### config.mk
export PLATFORM = ihp-sg13g2
export DESIGN_NAME = tile_write_sequencer
export DESIGN_NICKNAME = d
export VERILOG_FILES = /design/src/rtl/tile_write_sequencer.sv
export SDC_FILE = /design/constraint.sdc
export NUM_CORES = 1
export LEC_CHECK = 0
export BUFFER_PORTS_ARGS = -buffer_cell sg13g2_buf_4
export CORE_UTILIZATION = 50
export CTS_CLUSTER_DIAMETER = 120
export DETAILED_ROUTE_END_ITERATION = 10
export GPL_TIMING_DRIVEN = 0
export PLACE_DENSITY = 0.7
export SYNTH_ARGS = -nofsm -noshare
export SYNTH_HDL_FRONTEND = slang
export SYNTH_SLANG_ARGS = --single-unit
### constraint.sdc
create_clock -name clk -period 1.8 [get_ports clk]
set_input_delay 0.36 -clock clk [delete_from_list [all_inputs] [get_ports clk]]
set_output_delay 0.36 -clock clk [all_outputs]
set_load 0.05 [all_outputs]
### src/rtl/tile_write_sequencer.sv
// tile_write_sequencer
//
// Producer side of the tile-map framebuffer. Game logic pushes tile-colour
// commands into a small FIFO. This block serialises them onto the
// framebuffer's write port: x, y, 6-bit colour and a rising-edge apply
// strobe (map_toggle). It keeps address and colour stable around every
// strobe, and it can sweep the whole visible grid with a single colour.
//
// Parameters
//   FIFO_DEPTH    command FIFO entries (power of two, 2..32)
//   SETUP_CYCLES  cycles x/y/data are stable with toggle low before the rise
//   HOLD_CYCLES   cycles toggle is held high
//
// Ports
//   clk, rst_n         clock, asynchronous active-low reset
//   mult[1:0]          tile scale: 0=1x (56x32), 1=2x (28x16), 3=4x (14x8), 2=invalid
//   cmd_valid/ready    command handshake (ready = FIFO not full, registered-only)
//   cmd_x/y/color      tile column, row, colour
//   clear_req          single-cycle pulse requesting a full-screen sweep
//   clear_color        colour used by the sweep (latched at sweep start)
//   map_x/y/data       framebuffer address and colour
//   map_toggle         apply strobe; framebuffer writes on its rising edge
//   busy               FSM not IDLE, or FIFO non-empty
//   clear_done         one-cycle pulse at the end of a sweep
//   cmd_err            one-cycle pulse when a command is dropped at pop time
//   write_count[15:0]  only with TILE_WRITE_COUNT_EN defined: counts strobe
//                      rising edges (sweep writes included), wraps at 0xFFFF
//
// Optional feature macro: TILE_WRITE_COUNT_EN

module tile_write_sequencer #(
  parameter int FIFO_DEPTH   = 8,
  parameter int SETUP_CYCLES = 2,
  parameter int HOLD_CYCLES  = 2
) (
  input  logic       clk,
  input  logic       rst_n,
  input  logic [1:0] mult,
  input  logic       cmd_valid,
  output logic       cmd_ready,
  input  logic [7:0] cmd_x,
  input  logic [7:0] cmd_y,
  input  logic [5:0] cmd_color,
  input  logic       clear_req,
  input  logic [5:0] clear_color,
  output logic [7:0] map_x,
  output logic [7:0] map_y,
  output logic [5:0] map_data,
  output logic       map_toggle,
  output logic       busy,
  output logic       clear_done,
  output logic       cmd_err
`ifdef TILE_WRITE_COUNT_EN
  ,
  output logic [15:0] write_count
`endif
);

  localparam int AW   = $clog2(FIFO_DEPTH);
  localparam int CMAX = (SETUP_CYCLES > HOLD_CYCLES) ? SETUP_CYCLES : HOLD_CYCLES;
  localparam int CW   = $clog2(CMAX + 1);
  localparam logic [CW-1:0] SETUP_LAST = CW'(SETUP_CYCLES - 1);
  localparam logic [CW-1:0] HOLD_LAST  = CW'(HOLD_CYCLES - 1);
  localparam logic [1:0]    MULT_BAD   = 2'd2;

  typedef enum logic [2:0] {
    IDLE       = 3'd0,
    SETUP      = 3'd1,
    STROBE     = 3'd2,
    RELEASE    = 3'd3,
    CLEAR_NEXT = 3'd4
  } state_t;

  // Visible grid for a scale setting; the invalid scale yields an empty grid.
  function automatic logic [7:0] grid_cols(input logic [1:0] m);
    case (m)
      2'd0:    grid_cols = 8'd56;
      2'd1:    grid_cols = 8'd28;
      2'd3:    grid_cols = 8'd14;
      default: grid_cols = 8'd0;
    endcase
  endfunction

  function automatic logic [7:0] grid_rows(input logic [1:0] m);
    case (m)
      2'd0:    grid_rows = 8'd32;
      2'd1:    grid_rows = 8'd16;
      2'd3:    grid_rows = 8'd8;
      default: grid_rows = 8'd0;
    endcase
  endfunction

  // Command FIFO: pointers carry one extra wrap bit so full and empty differ.
  logic [21:0]  mem [FIFO_DEPTH];
  logic [AW:0]  wr_ptr, rd_ptr;
  logic         fifo_empty, fifo_full, push, pop;
  logic [7:0]   head_x, head_y;
  logic [5:0]   head_c;

  assign fifo_empty = (wr_ptr == rd_ptr);
  assign fifo_full  = (wr_ptr[AW] != rd_ptr[AW]) &&
                      (wr_ptr[AW-1:0] == rd_ptr[AW-1:0]);
  assign cmd_ready  = !fifo_full;
  assign push       = cmd_valid && !fifo_full;
  assign {head_x, head_y, head_c} = mem[rd_ptr[AW-1:0]];

  always_ff @(posedge clk) begin
    if (push) mem[wr_ptr[AW-1:0]] <= {cmd_x, cmd_y, cmd_color};
  end

  // Control state
  state_t      state, state_n;
  logic [CW-1:0] cnt, cnt_n;
  logic        clear_pend, pend_n;
  logic        sweeping, sweep_n;
  logic [1:0]  lat_mult, lat_mult_n;
  logic [5:0]  lat_color, lat_color_n;
  logic [7:0]  sx, sy, sx_n, sy_n;
  logic        last_tile, last_n;
  logic [7:0]  ld_x, ld_y;
  logic [5:0]  ld_d;
  logic        tog_n, err_n, done_n;
  logic        decide, sweep_step;
  logic [7:0]  sw_cols, sw_rows;

  assign busy    = (state != IDLE) || !fifo_empty;
  assign sw_cols = grid_cols(lat_mult);
  assign sw_rows = grid_rows(lat_mult);

  always_comb begin
    state_n     = state;
    cnt_n       = cnt;
    pop         = 1'b0;
    ld_x        = map_x;
    ld_y        = map_y;
    ld_d        = map_data;
    tog_n       = map_toggle;
    err_n       = 1'b0;
    done_n      = 1'b0;
    sweep_n     = sweeping;
    // A request while one is pending or running is simply ignored.
    pend_n      = clear_pend | (clear_req & ~sweeping);
    lat_mult_n  = lat_mult;
    lat_color_n = lat_color;
    sx_n        = sx;
    sy_n        = sy;
    last_n      = last_tile;
    decide      = 1'b0;
    sweep_step  = 1'b0;

    case (state)
      IDLE: decide = 1'b1;
      SETUP: begin
        if (cnt == SETUP_LAST) begin
          state_n = STROBE;
          cnt_n   = '0;
          tog_n   = 1'b1;
        end else begin
          cnt_n = cnt + 1'b1;
        end
      end
      STROBE: begin
        if (cnt == HOLD_LAST) begin
          state_n = RELEASE;
          cnt_n   = '0;
          tog_n   = 1'b0;
        end else begin
          cnt_n = cnt + 1'b1;
        end
      end
      RELEASE: begin
        // Mid-sweep the next tile is loaded straight away so the sweep keeps
        // the same write period as back-to-back commands.
        if (sweeping && !last_tile) begin
          sweep_step = 1'b1;
        end else begin
          if (sweeping) begin
            done_n  = 1'b1;
            sweep_n = 1'b0;
          end
          decide = 1'b1;
        end
      end
      CLEAR_NEXT: sweep_step = 1'b1;
      default: state_n = IDLE;
    endcase

    if (decide) begin
      state_n = IDLE;
      if (clear_pend) begin
        pend_n      = 1'b0;
        lat_mult_n  = mult;
        lat_color_n = clear_color;
        if (mult == MULT_BAD) begin
          // Empty grid: the sweep is over as soon as it starts.
          done_n = 1'b1;
        end else begin
          sweep_n = 1'b1;
          sx_n    = 8'd0;
          sy_n    = 8'd0;
          state_n = CLEAR_NEXT;
        end
      end else if (!fifo_empty) begin
        pop = 1'b1;
        if (mult == MULT_BAD || head_x >= grid_cols(mult) || head_y >= grid_rows(mult)) begin
          err_n = 1'b1;
        end else begin
          ld_x    = head_x;
          ld_y    = head_y;
          ld_d    = head_c;
          cnt_n   = '0;
          state_n = SETUP;
        end
      end
    end

    if (sweep_step) begin
      ld_x    = sx;
      ld_y    = sy;
      ld_d    = lat_color;
      last_n  = (sx == sw_cols - 8'd1) && (sy == sw_rows - 8'd1);
      cnt_n   = '0;
      state_n = SETUP;
      if (sx == sw_cols - 8'd1) begin
        sx_n = 8'd0;
        sy_n = sy + 8'd1;
      end else begin
        sx_n = sx + 8'd1;
      end
    end
  end

  always_ff @(posedge clk or negedge rst_n) begin
    if (!rst_n) begin
      state      <= IDLE;
      cnt        <= '0;
      wr_ptr     <= '0;
      rd_ptr     <= '0;
      map_x      <= 8'd0;
      map_y      <= 8'd0;
      map_data   <= 6'd0;
      map_toggle <= 1'b0;
      cmd_err    <= 1'b0;
      clear_done <= 1'b0;
      clear_pend <= 1'b0;
      sweeping   <= 1'b0;
      lat_mult   <= 2'd0;
      sx         <= 8'd0;
      sy         <= 8'd0;
      last_tile  <= 1'b0;
    end else begin
      state      <= state_n;
      cnt        <= cnt_n;
      if (push) wr_ptr <= wr_ptr + 1'b1;
      if (pop)  rd_ptr <= rd_ptr + 1'b1;
      map_x      <= ld_x;
      map_y      <= ld_y;
      map_data   <= ld_d;
      map_toggle <= tog_n;
      cmd_err    <= err_n;
      clear_done <= done_n;
      clear_pend <= pend_n;
      sweeping   <= sweep_n;
      lat_mult   <= lat_mult_n;
      sx         <= sx_n;
      sy         <= sy_n;
      last_tile  <= last_n;
    end
  end

  always_ff @(posedge clk) begin
    lat_color <= lat_color_n;
  end

`ifdef TILE_WRITE_COUNT_EN
  always_ff @(posedge clk or negedge rst_n) begin
    if (!rst_n) begin
      write_count <= 16'd0;
    end else if (tog_n && !map_toggle) begin
      write_count <= write_count + 16'd1;
    end
  end
`endif

endmodule

==> metrics, run 1 <==
most frequent cells in the layout=dfrbpq_1 (238), mux2_1 (211), tiehi (182); worst-margin pin slew=between 0.3 and 0.4 ns; Initial Util=0.5115; routed wire length per instance=30.79 um; Compound-Gate Fraction of Synth Area=0.03157; Die Y-Extent=roughly 240 um; # setup viols final=1; CTS root buf=buf_8; first-pass GRT wire length=56000 um; fin area=25940 sq um; via count of the first global-routing pass=7600; clock-pin slew on the worst setup and hold paths=around 0.020 ns; Distinct cells, synth=41; Die Area=57350 sq um; yosys warns=1; HP Class=in -> reg; synthesized cell area=~21000 sq um; RSZ-0062 raised after global routing=yes; post-route setup slack=-0.004734 ns; Top cell by count, worst path=buf_16; I/O pin total=61; ant diodes=0; Routed Antenna Nets=0; #FFs+latches synth=241; H-tree depth=3; Cell Area, Placed=between 20000 and 25000 sq um; Area Overhead vs Synth=24.10%; Seq/Total Area, Yosys=0.5648; vias=just over 7k; VDD IR-drop max=~0.0079 V; main combinational cell family by area after synthesis=multiplexers; later-pin clock latency in the skew report=just under 0.3 ns; XOR/XNOR share of the synthesized area=0.01180; Synth area leaders=dfrbpq_1 (56%), mux2_1 (18%), mux4_1 (8.0%); Core Area=roughly 41000 sq um; Mapped Avg Cell Area=24.92 sq um; mux contribution to synthesized area=0.2660; row cnt=53; CP Cell Sequence=buf_16, buf_16, buf_16, buf_16, buf_16, buf_16, mux2_2, nor3_2, a221oi_1, nor3_2, buf_8, nand2b_2, buf_8, buf_16, o21ai_1; Post-CTS Hold Fix Bufs=0; Pwr Density=between 900 and 1000 nW/um^2; Buffers & Inverters on Critical Path=9; grt ovf=0; Port-buffer cells=38; gpl congestion=roughly 0.46; Final period util=1.003; Metal2 WL=around 19000 um; DRC violations left=0; Setup TNS=-0.004734 ns; largest net degree at the start of global routing=9; Chip Width=between 200 and 250 um; TritonCTS clock tree=built; Worst EP arrival=1.96 ns; startpoint types=flip-flop; Final Critical Period=1.805 ns; Tot GR Track Use=0.08545; Final #Nets=1221; Num CTS Buffers=40; Worst setup EP type=flip-flop; critical-path maximum fanout=8; top sig layer=Metal4; drt first pass iters=4; clk_skew=0.006337 ns; Metal4 WL=846 um; Tap Count=0; worst path required time=about 2 ns; cell family with most CP delay=buffers and inverters; final wirelength=36580 um; CP max stage delay=between 0.2 and 0.25 ns; kind of critical path=reg -> reg; Synth top area share=0.5648; via/cell ratio=5.934; max-fanout violation count=0; worst relative slew slack=0.8727; dpl hpwl=about 27000 um; most common cell after layout, fill and taps aside=dfrbpq_1; run status=finished, violations left; FMAX=554.1 MHz; Worst path slowest cell=a221oi_1; Simple-Gate Fraction of Synth Area=0.05920; share of cells above drive strength 1=0.1742; area leader, netlist=dfrbpq_1; clock sink total=roughly 240; failing checks=negative setup slack; initial antenna violation count=0; initial drt markers=between 200 and 300; WL Metal3=16400 um; Final Slew Violations=0; clk buf depth=3; endpoints failing hold=0; Max-Cap Viols=0; Leakage=1163 nW; Synth Instances=approximately 840
==> power by group <==
part           total [mW]  switching (mW)  internal, mW
registers            11.7           0.859          10.8
logic                8.19            3.32          4.88
clock network        4.58            1.55          3.03
total                24.4            5.73          18.7
==> final timing paths <==
| check | to | slack, ns | start | cells past startpoint |
|---|---|---|---|---|
| worst min register to register | map_y[6]$_DFFE_PN0P_ | 0.29 | map_y[6]$_DFFE_PN0P_ | 2 |
| max in group asynchronous | clear_pend$_DFF_PN0_ | 0.70 | rst_n | 4 |
| worst max register to register | map_data[0]$_DFFE_PN0P_ | -0.005 | rd_ptr[1]$_DFFE_PN0P_ | 15 |
| worst min-delay path | lat_color[2]$_DFFE_PP_ | 0.26 | clear_color[2] | 2 |
| min in group asynchronous | rd_ptr[0]$_DFFE_PN0P_ | 0.44 | rst_n | 2 |
| worst max-delay path | map_data[0]$_DFFE_PN0P_ | -0.005 | rd_ptr[1]$_DFFE_PN0P_ | 15 |
==> cells by family (layout without fill, tap and decap cells) <==
family | count (synthesis) | count (layout)
DFF | 241 | 241
xor gates and xnor gates | 17 | 17
other | 1 | 182
buffers and inverters | 126 | 294
muxes | 258 | 258
AOI/OAI and AO/OA | 63 | 63
and+or+nand+nor | 133 | 133
==> what timing repair did <==
action,in CTS,in global routing
hold endpoints to repair,0,0
gates resized for setup,77,34
setup buffers,29,11
pin swaps,8,12
setup endpoints to repair,212,164
==> layer usage <==
metal | up-vias | track usage
Metal5 | - | 0
Metal4 | 0 | 0
Metal3 | 97 | 0.1377
Metal2 | 3207 | 0.2116
Metal1 | 3745 | -
==> Yosys cell counts <==
library cell,instances
a221oi_1,9
nor2_2,4
or4_1,6
or2_1,4
buf_16,4
nor2b_2,1
a22oi_1,15
dfrbpq_1,241
buf_2,16
or2_2,1
and2_1,5
a21oi_1,8
nand4_1,5
nand2b_1,7
buf_4,14
buf_8,16
a21oi_2,1
nor2b_1,5
buf_1,34
nand2b_2,1
inv_2,1
mux4_1,44
a21o_1,2
inv_1,41
nand2_2,3
nand3_1,12
nor4_1,4
o21ai_1,28
mux2_1,213
tiehi,1
and3_1,5
xor2_1,3
nand2_1,32
nand3b_1,3
nor3_1,7
nor3_2,2
or3_1,1
xnor2_1,14
nor4_2,1
mux2_2,1
nor2_1,24
==> sequential cells by signal, indices dropped and copies added, names as in the netlist <==
register / flops
sx: 8
last_tile: 1
map_data: 6
map_y: 8
mem: 176
clear_pend: 1
sweeping: 1
rd_ptr: 4
map_toggle: 1
map_x: 8
cmd_err: 1
sy: 8
lat_color: 6
lat_mult: 2
cnt: 2
state: 3
clear_done: 1
wr_ptr: 4
==> stage by stage <==
step / worst slack (ns) / instances / total power, mW / hold WS (ns) / util
2_1_floorplan: 0.1826 / 1020 / 17.03 / 0.2589 / -
3_3_place_gp: 0.02569 / 1058 / 18.65 / 0.2707 / 0.5571
3_5_place_dp: -0.9030 / 1105 / 19.03 / 0.2722 / 0.5655
4_1_cts: -0.03235 / 1177 / 24.37 / 0.2385 / 0.6274
5_1_grt: -0.1108 / 1188 / 25.51 / 0.2229 / 0.6348
6_report: -0.004734 / 1188 / 24.42 / 0.2648 / 0.6348
==> layout make-up <==
class                   count  area, sq um
fillers                  1852        14930
flip-flops and latches    241        11810
multi-input cells         471         7784
repair buffers            125         1851
clock buffers              42         1709
tie cells                 182         1321
plain buffers              84         1230
inverters                  42        230.4
clock inverters             1        5.443
(Power assumes the default switching activity.)
==> run 2, diff against run 1 <==
--- a/config.mk
+++ b/config.mk
@@ -6,11 +6,14 @@
 export NUM_CORES = 1
 export LEC_CHECK = 0
 export BUFFER_PORTS_ARGS = -buffer_cell sg13g2_buf_4
+export CELL_PAD_IN_SITES_DETAIL_PLACEMENT = 0
+export CELL_PAD_IN_SITES_GLOBAL_PLACEMENT = 1
 export CORE_UTILIZATION = 50
+export CTS_BUF_LIST = sg13g2_buf_4 sg13g2_buf_8
 export CTS_CLUSTER_DIAMETER = 120
 export DETAILED_ROUTE_END_ITERATION = 10
 export GPL_TIMING_DRIVEN = 0
-export PLACE_DENSITY = 0.7
+export PLACE_DENSITY_LB_ADDON = 0.1
 export SYNTH_ARGS = -nofsm -noshare
 export SYNTH_HDL_FRONTEND = slang
 export SYNTH_SLANG_ARGS = --single-unit
==> constraint.sdc (replaced) <==
create_clock -name clk -period 1.7 [get_ports clk]
set_input_delay 0.34 -clock clk [delete_from_list [all_inputs] [get_ports clk]]
set_output_delay 0.34 -clock clk [all_outputs]
set_load 0.05 [all_outputs]
==> run 2 against run 1 <==
  * The flow still finishes with violations (negative setup slack)
  * Clock skew grew 0.0018 ns
  * Register-to-register slack lost 0.12 ns
  * Cell count rose by 2.5%
  * Critical endpoint is now map_x[1]$_DFFE_PN0P_
  * Highest routed layer unchanged
==> metrics, run 2 (synthesized netlist as in run 1, its figures left out) <==
run status=finished, violations left (unchanged); failing checks=negative setup slack (unchanged); clock sink total=241 (unchanged); Port-buffer cells=38 (unchanged); worst path required time=1.84 ns (was 1.95 ns); via count of the first global-routing pass=7654 (was 7600); final core utilization=0.6342 (was 0.6348); Worst EP arrival=1.97 ns (was 1.96 ns); clk buf depth=3 (unchanged); total chip power=24.60 mW (was 24.42 mW); ant diodes=0 (unchanged); gpl congestion=0.4581 (was 0.4551); Die Y-Extent=239.5 um (unchanged); Max-Cap Viols=0 (unchanged); Tot GR Track Use=0.08690 (was 0.08545); critical-path maximum fanout=8 (unchanged); most frequent cells in the layout=dfrbpq_1 (236), mux2_1 (209), tiehi (182) (was dfrbpq_1 (238), mux2_1 (211), tiehi (182)); Area Overhead vs Synth=23.99% (was 24.10%); Final Critical Period=1.827 ns (was 1.805 ns); Pwr Density=949.1 nW/um^2 (was 941.5 nW/um^2); endpoints failing hold=0 (unchanged); CP max stage delay=0.23 ns (was 0.21 ns); final std cells w/o fill=1218 (was 1188); Chip Width=239.5 um (unchanged); VDD IR-drop max=0.01321 V (was 0.007907 V); multi-input combinational cell area=7782 sq um (was 7784 sq um); first-pass GRT wire length=56330 um (was 56000 um); DRC violations left=0 (unchanged); share of cells above drive strength 1=0.1831 (was 0.1742); I/O pin total=61 (unchanged); Final period util=1.075 (was 1.003); Worst path slowest cell=or4_1 (was a221oi_1); grt ovf=0 (unchanged); drt first pass iters=4 (unchanged); later-pin clock latency in the skew report=0.28 ns (was 0.29 ns); FMAX=547.3 MHz (was 554.1 MHz); largest net degree at the start of global routing=9 (unchanged); placed cells=1106 (was 1105); TritonCTS clock tree=built (unchanged); Tap Count=0 (unchanged); Num CTS Buffers=40 (unchanged); Register Area=11820 sq um (was 11810 sq um); routed wire length per instance=30.85 um (was 30.79 um); worst-margin pin slew=0.3238 ns (was 0.3193 ns); Final Slew Violations=0 (unchanged); Initial Util=0.5115 (unchanged); final wirelength=37570 um (was 36580 um); H-tree depth=3 (unchanged); post-route setup slack=-0.1271 ns (was -0.004734 ns); max-fanout violation count=0 (unchanged); max reg flops=176 (unchanged); Core Area=40870 sq um (unchanged); initial antenna violation count=0 (unchanged); # fillers=1893 (was 1852); kind of critical path=reg -> reg (unchanged); Leakage=1151 nW (was 1163 nW); RSZ-0062 raised after global routing=yes (unchanged); Die Area=57350 sq um (unchanged); Cell Area, Placed=23120 sq um (was 23110 sq um); worst relative slew slack=0.8709 (was 0.8727); Setup TNS=-2.268 ns (was -0.004734 ns); via/cell ratio=5.854 (was 5.934); # setup viols final=34 (was 1); fin area=25920 sq um (was 25940 sq um); startpoint types=flip-flop (unchanged); dpl hpwl=27010 um (was 26870 um); Routed Antenna Nets=0 (unchanged); clock-pin slew on the worst setup and hold paths=0.03 ns (was 0.02 ns); clk_skew=0.008120 ns (was 0.006337 ns); CTS root buf=buf_8 (unchanged); Worst setup EP type=flip-flop (unchanged); most common cell after layout, fill and taps aside=dfrbpq_1 (unchanged); CP Cell Sequence=buf_16, buf_16, buf_16, mux4_1, mux2_1, or4_1, or4_1, nor3_2, buf_8, buf_4, buf_8, buf_8, a221oi_1 (was buf_16, buf_16, buf_16, buf_16, buf_16, buf_16, mux2_2, nor3_2, a221oi_1, nor3_2, buf_8, nand2b_2, buf_8, buf_16, o21ai_1); vias=7130 (was 7049); initial drt markers=253 (was 275); row cnt=53 (unchanged); Final #Nets=1251 (was 1221); HP Class=in -> reg (unchanged)
run 2: final timing paths:
| path | start | end | slack (ns) | depth (start not counted) |
|---|---|---|---|---|
| min reg2reg | rd_ptr[3]$_DFFE_PN0P_ | rd_ptr[3]$_DFFE_PN0P_ | 0.28 | 1 |
| max | rd_ptr[2]$_DFFE_PN0P_ | map_x[1]$_DFFE_PN0P_ | -0.13 | 13 |
| max in group asynchronous | rst_n | cnt[1]$_DFF_PN0_ | 0.48 | 5 |
| min | clear_req | clear_pend$_DFF_PN0_ | 0.26 | 3 |
| min in group asynchronous | rst_n | map_x[6]$_DFFE_PN0P_ | 0.56 | 3 |
| max reg2reg | rd_ptr[2]$_DFFE_PN0P_ | map_x[1]$_DFFE_PN0P_ | -0.13 | 13 |
run 2: metrics by stage:
stage                     hold slack (ns)  setup slack (ns)
final                              0.2562           -0.1271
after floorplan                    0.2589           0.08256
after CTS                          0.2308           -0.1579
after global routing               0.2182           -0.2262
after detailed placement           0.2723           -0.9946
after global placement             0.2717          -0.08460
run 2: power by group:
part	internal, mW	switching (mW)	total [mW]
combinational	5.44	3.59	9.03
clock	1.79	1.45	3.24
sequential	11.4	0.915	12.3
total	18.6	5.95	24.6
run 2: critical path, delay by kind of cell (launching register included):
kind	cells	cell delay, ns
buffers and inverters	7	0.59
AND/OR/NAND/NOR	3	0.56
AO/OA/AOI/OAI	1	0.08
multiplexers	2	0.24
flip-flops	1	0.22
run 2: timing repair:
action                                  4_1_cts  5_1_grt
resized for setup                           100       63
setup buffers                                39       39
pin swaps                                    22       31
hold buffers                                  0        0
gates cloned                                  0        0
endpoints found under the setup margin      222      162
run 2: routing by layer:
layer / GRT usage / vias up / wire length, um / part of all wire
Metal1: - / 3808 / - / -
Metal2: 0.2091 / 3255 / 20010 / 0.53
Metal3: 0.1423 / 67 / 16890 / 0.45
Metal4: 0.003276 / 0 / 671 / 0.018
Metal5: 0 / - / 0 / 0
run 2: area by class of cell:
| class | count | area share |
|---|---|---|
| inverter | 42 | 0.008890 |
| buffer | 81 | 0.04956 |
| multi-input combinational | 471 | 0.3002 |
| clock inverter | 2 | 0.0009100 |
| sequential | 241 | 0.4559 |
| tie | 182 | 0.05096 |
| clock buffer | 41 | 0.03731 |
| timing repair buffer | 158 | 0.09625 |
==> run 3, diff against run 2 <==
==> constraint.sdc (replaced) <==
create_clock -name clk -period 2 [get_ports clk]
set_input_delay 0.4 -clock clk [delete_from_list [all_inputs] [get_ports clk]]
set_output_delay 0.4 -clock clk [all_outputs]
set_load 0.05 [all_outputs]
==> run 3 against run 2 <==
  * The run now ends clean
  * Register-to-register slack improved by 0.23 ns
  * Die area did not move
  * Worst hold slack improved by 0.024 ns
  * Count of clock-buffer cells in the layout did not move
  * Critical path type unchanged
  * Critical endpoint is now sy[7]$_DFF_PN0_
==> metrics, run 3 (synthesized netlist as in run 1, its figures left out) <==
run status=completed (was finished, violations left); vias=6941 (was 7130); clk_skew=0.009738 ns (was 0.008120 ns); Chip Width=239.5 um (unchanged); clk buf depth=3 (unchanged); Setup TNS=0 ns (was -2.268 ns); critical-path maximum fanout=8 (unchanged); largest net degree at the start of global routing=9 (unchanged); DRC violations left=0 (unchanged); Final Critical Period=1.900 ns (was 1.827 ns); Buffers & Inverters on Critical Path=5 (was 7); FMAX=526.4 MHz (was 547.3 MHz); Worst setup EP type=flip-flop (unchanged); startpoint types=flip-flop (unchanged); kind of critical path=reg -> reg (unchanged); ant diodes=0 (unchanged); max-fanout violation count=0 (unchanged); routing usage on Metal3=0.1409 (was 0.1423); grt peak-use layer=Metal2 (unchanged); via count of the first global-routing pass=7509 (was 7654); TritonCTS clock tree=built (unchanged); total chip power=20.13 mW (was 24.60 mW); H-tree depth=3 (unchanged); Area Overhead vs Synth=17.63% (was 23.99%); Pwr Density=818.9 nW/um^2 (was 949.1 nW/um^2); share of cells above drive strength 1=0.1568 (was 0.1831); grt ovf=0 (unchanged); Core Area=40870 sq um (unchanged); Routed Antenna Nets=0 (unchanged); drt first pass iters=4 (unchanged); Final Slew Violations=0 (unchanged); endpoints failing hold=0 (unchanged); RSZ-0062 raised after global routing=no (was yes); worst-margin pin slew=0.3447 ns (was 0.3238 ns); clock sink total=241 (unchanged); Final period util=0.9498 (was 1.075); initial drt markers=214 (was 253); Metal2 WL=19580 um (was 20010 um); Register Area=11810 sq um (was 11820 sq um); initial antenna violation count=0 (unchanged); Leakage=1196 nW (was 1151 nW); Post-CTS Hold Fix Bufs=0 (unchanged); Tot GR Track Use=0.08488 (was 0.08690); HP Class=reg -> reg (was in -> reg); Initial Util=0.5115 (unchanged); WL Metal3=16640 um (was 16890 um); CTS root buf=buf_8 (unchanged); max reg flops=176 (unchanged); Metal4 WL=372 um (was 671 um); # fillers=1997 (was 1893); Final #Nets=1200 (was 1251); CP Cell Sequence=buf_8, buf_1, inv_1, or4_1, a221oi_1, and2_2, buf_2, nand4_1, buf_4, nor3_1, mux2_1 (was buf_16, buf_16, buf_16, mux4_1, mux2_1, or4_1, or4_1, nor3_2, buf_8, buf_4, buf_8, buf_8, a221oi_1); WHS=0.2798 ns (was 0.2562 ns); Worst path slowest cell=a221oi_1 (was or4_1); final std cells w/o fill=1167 (was 1218); final wirelength=36620 um (was 37570 um); worst path required time=2.16 ns (was 1.84 ns); Max-Cap Viols=0 (unchanged); placed cells=1106 (unchanged); I/O pin total=61 (unchanged); grt Metal4 use=0.001067 (was 0.003276); first-pass GRT wire length=55000 um (was 56330 um); clock-pin slew on the worst setup and hold paths=0.03 ns (about the same); Die Area=57350 sq um (unchanged); gpl congestion=0.4581 (unchanged); Num CTS Buffers=40 (unchanged); dpl hpwl=27010 um (unchanged); Worst EP arrival=2.06 ns (was 1.97 ns); most frequent cells in the layout=dfrbpq_1 (239), mux2_1 (210), tiehi (182) (was dfrbpq_1 (236), mux2_1 (209), tiehi (182)); Metal2 usage=0.2038 (was 0.2091); cell family with most CP delay=simple AND/OR/NAND/NOR gates (was buffers and inverters); via/cell ratio=5.948 (was 5.854); row cnt=53 (unchanged); later-pin clock latency in the skew report=0.28 ns (about the same); most common cell after layout, fill and taps aside=dfrbpq_1 (unchanged); Tap Count=0 (unchanged); routed wire length per instance=31.38 um (was 30.85 um); CP max stage delay=0.20 ns (was 0.23 ns); multi-input combinational cell area=7720 sq um (was 7782 sq um); Port-buffer cells=38 (unchanged); VDD IR-drop max=0.01015 V (was 0.01321 V); Die Y-Extent=239.5 um (unchanged); # setup viols final=0 (was 34); worst relative slew slack=0.8625 (was 0.8709)
==> run 3: final cells by class <==
cell class | instances | share of cell area
multi-input combinational | 471 | 0.3140
sequential | 241 | 0.4803
clock buffer | 41 | 0.03933
clock inverter | 2 | 0.0009593
inverter | 42 | 0.009371
buffer | 83 | 0.04782
tie | 182 | 0.05372
timing repair buffer | 105 | 0.05453
==> run 3: final timing paths <==
path	from	end	slack, ns	cells after the start
max in group asynchronous	rst_n	cnt[1]$_DFF_PN0_	0.72	5
min	cnt[1]$_DFF_PN0_	cnt[1]$_DFF_PN0_	0.28	1
max	lat_mult[0]$_DFFE_PN0P_	sy[7]$_DFF_PN0_	0.10	11
min reg2reg	cnt[1]$_DFF_PN0_	cnt[1]$_DFF_PN0_	0.28	1
max reg2reg	lat_mult[0]$_DFFE_PN0P_	sy[7]$_DFF_PN0_	0.10	11
min in group asynchronous	rst_n	map_x[6]$_DFFE_PN0P_	0.62	3
==> run 3: stage by stage <==
stage / worst slack (ns) / instance area, sq um / utilization
after global routing: 0.002144 / 24590 / 0.6016
final: 0.1004 / 24590 / 0.6016
after CTS: 0.003627 / 24250 / 0.5933
after global placement: 0.2154 / 22770 / 0.5571
after detailed placement: -0.6946 / 23120 / 0.5656
after floorplan: 0.3826 / 22220 / -
==> run 3: timing repair <==
item | CTS | global route
pin swaps | 2 | 9
setup endpoints to repair | 162 | 123
setup buffers | 2 | 17
gates resized for setup | 34 | 30
==> run 3: where the power goes <==
group          internal, mW  switching (mW)
clock                  1.52            1.23
sequential             9.70           0.755
combinational          4.04            2.89
total                  15.3            4.87
==> run 3: routing by layer <==
metal / share of wire / up-vias
Metal4: 0.010 / 4
Metal5: 0.00079 / -
Metal1: - / 3697
Metal2: 0.53 / 3192
Metal3: 0.45 / 48
==> run 3: worst register-to-register path: cells and delay by family (launching register included) <==
kind | cells | stage delay, ns
and+or+nand+nor | 4 | 0.68
buffers and inverters | 5 | 0.53
AOI/OAI and AO/OA | 1 | 0.20
DFF | 1 | 0.19
muxes | 1 | 0.19
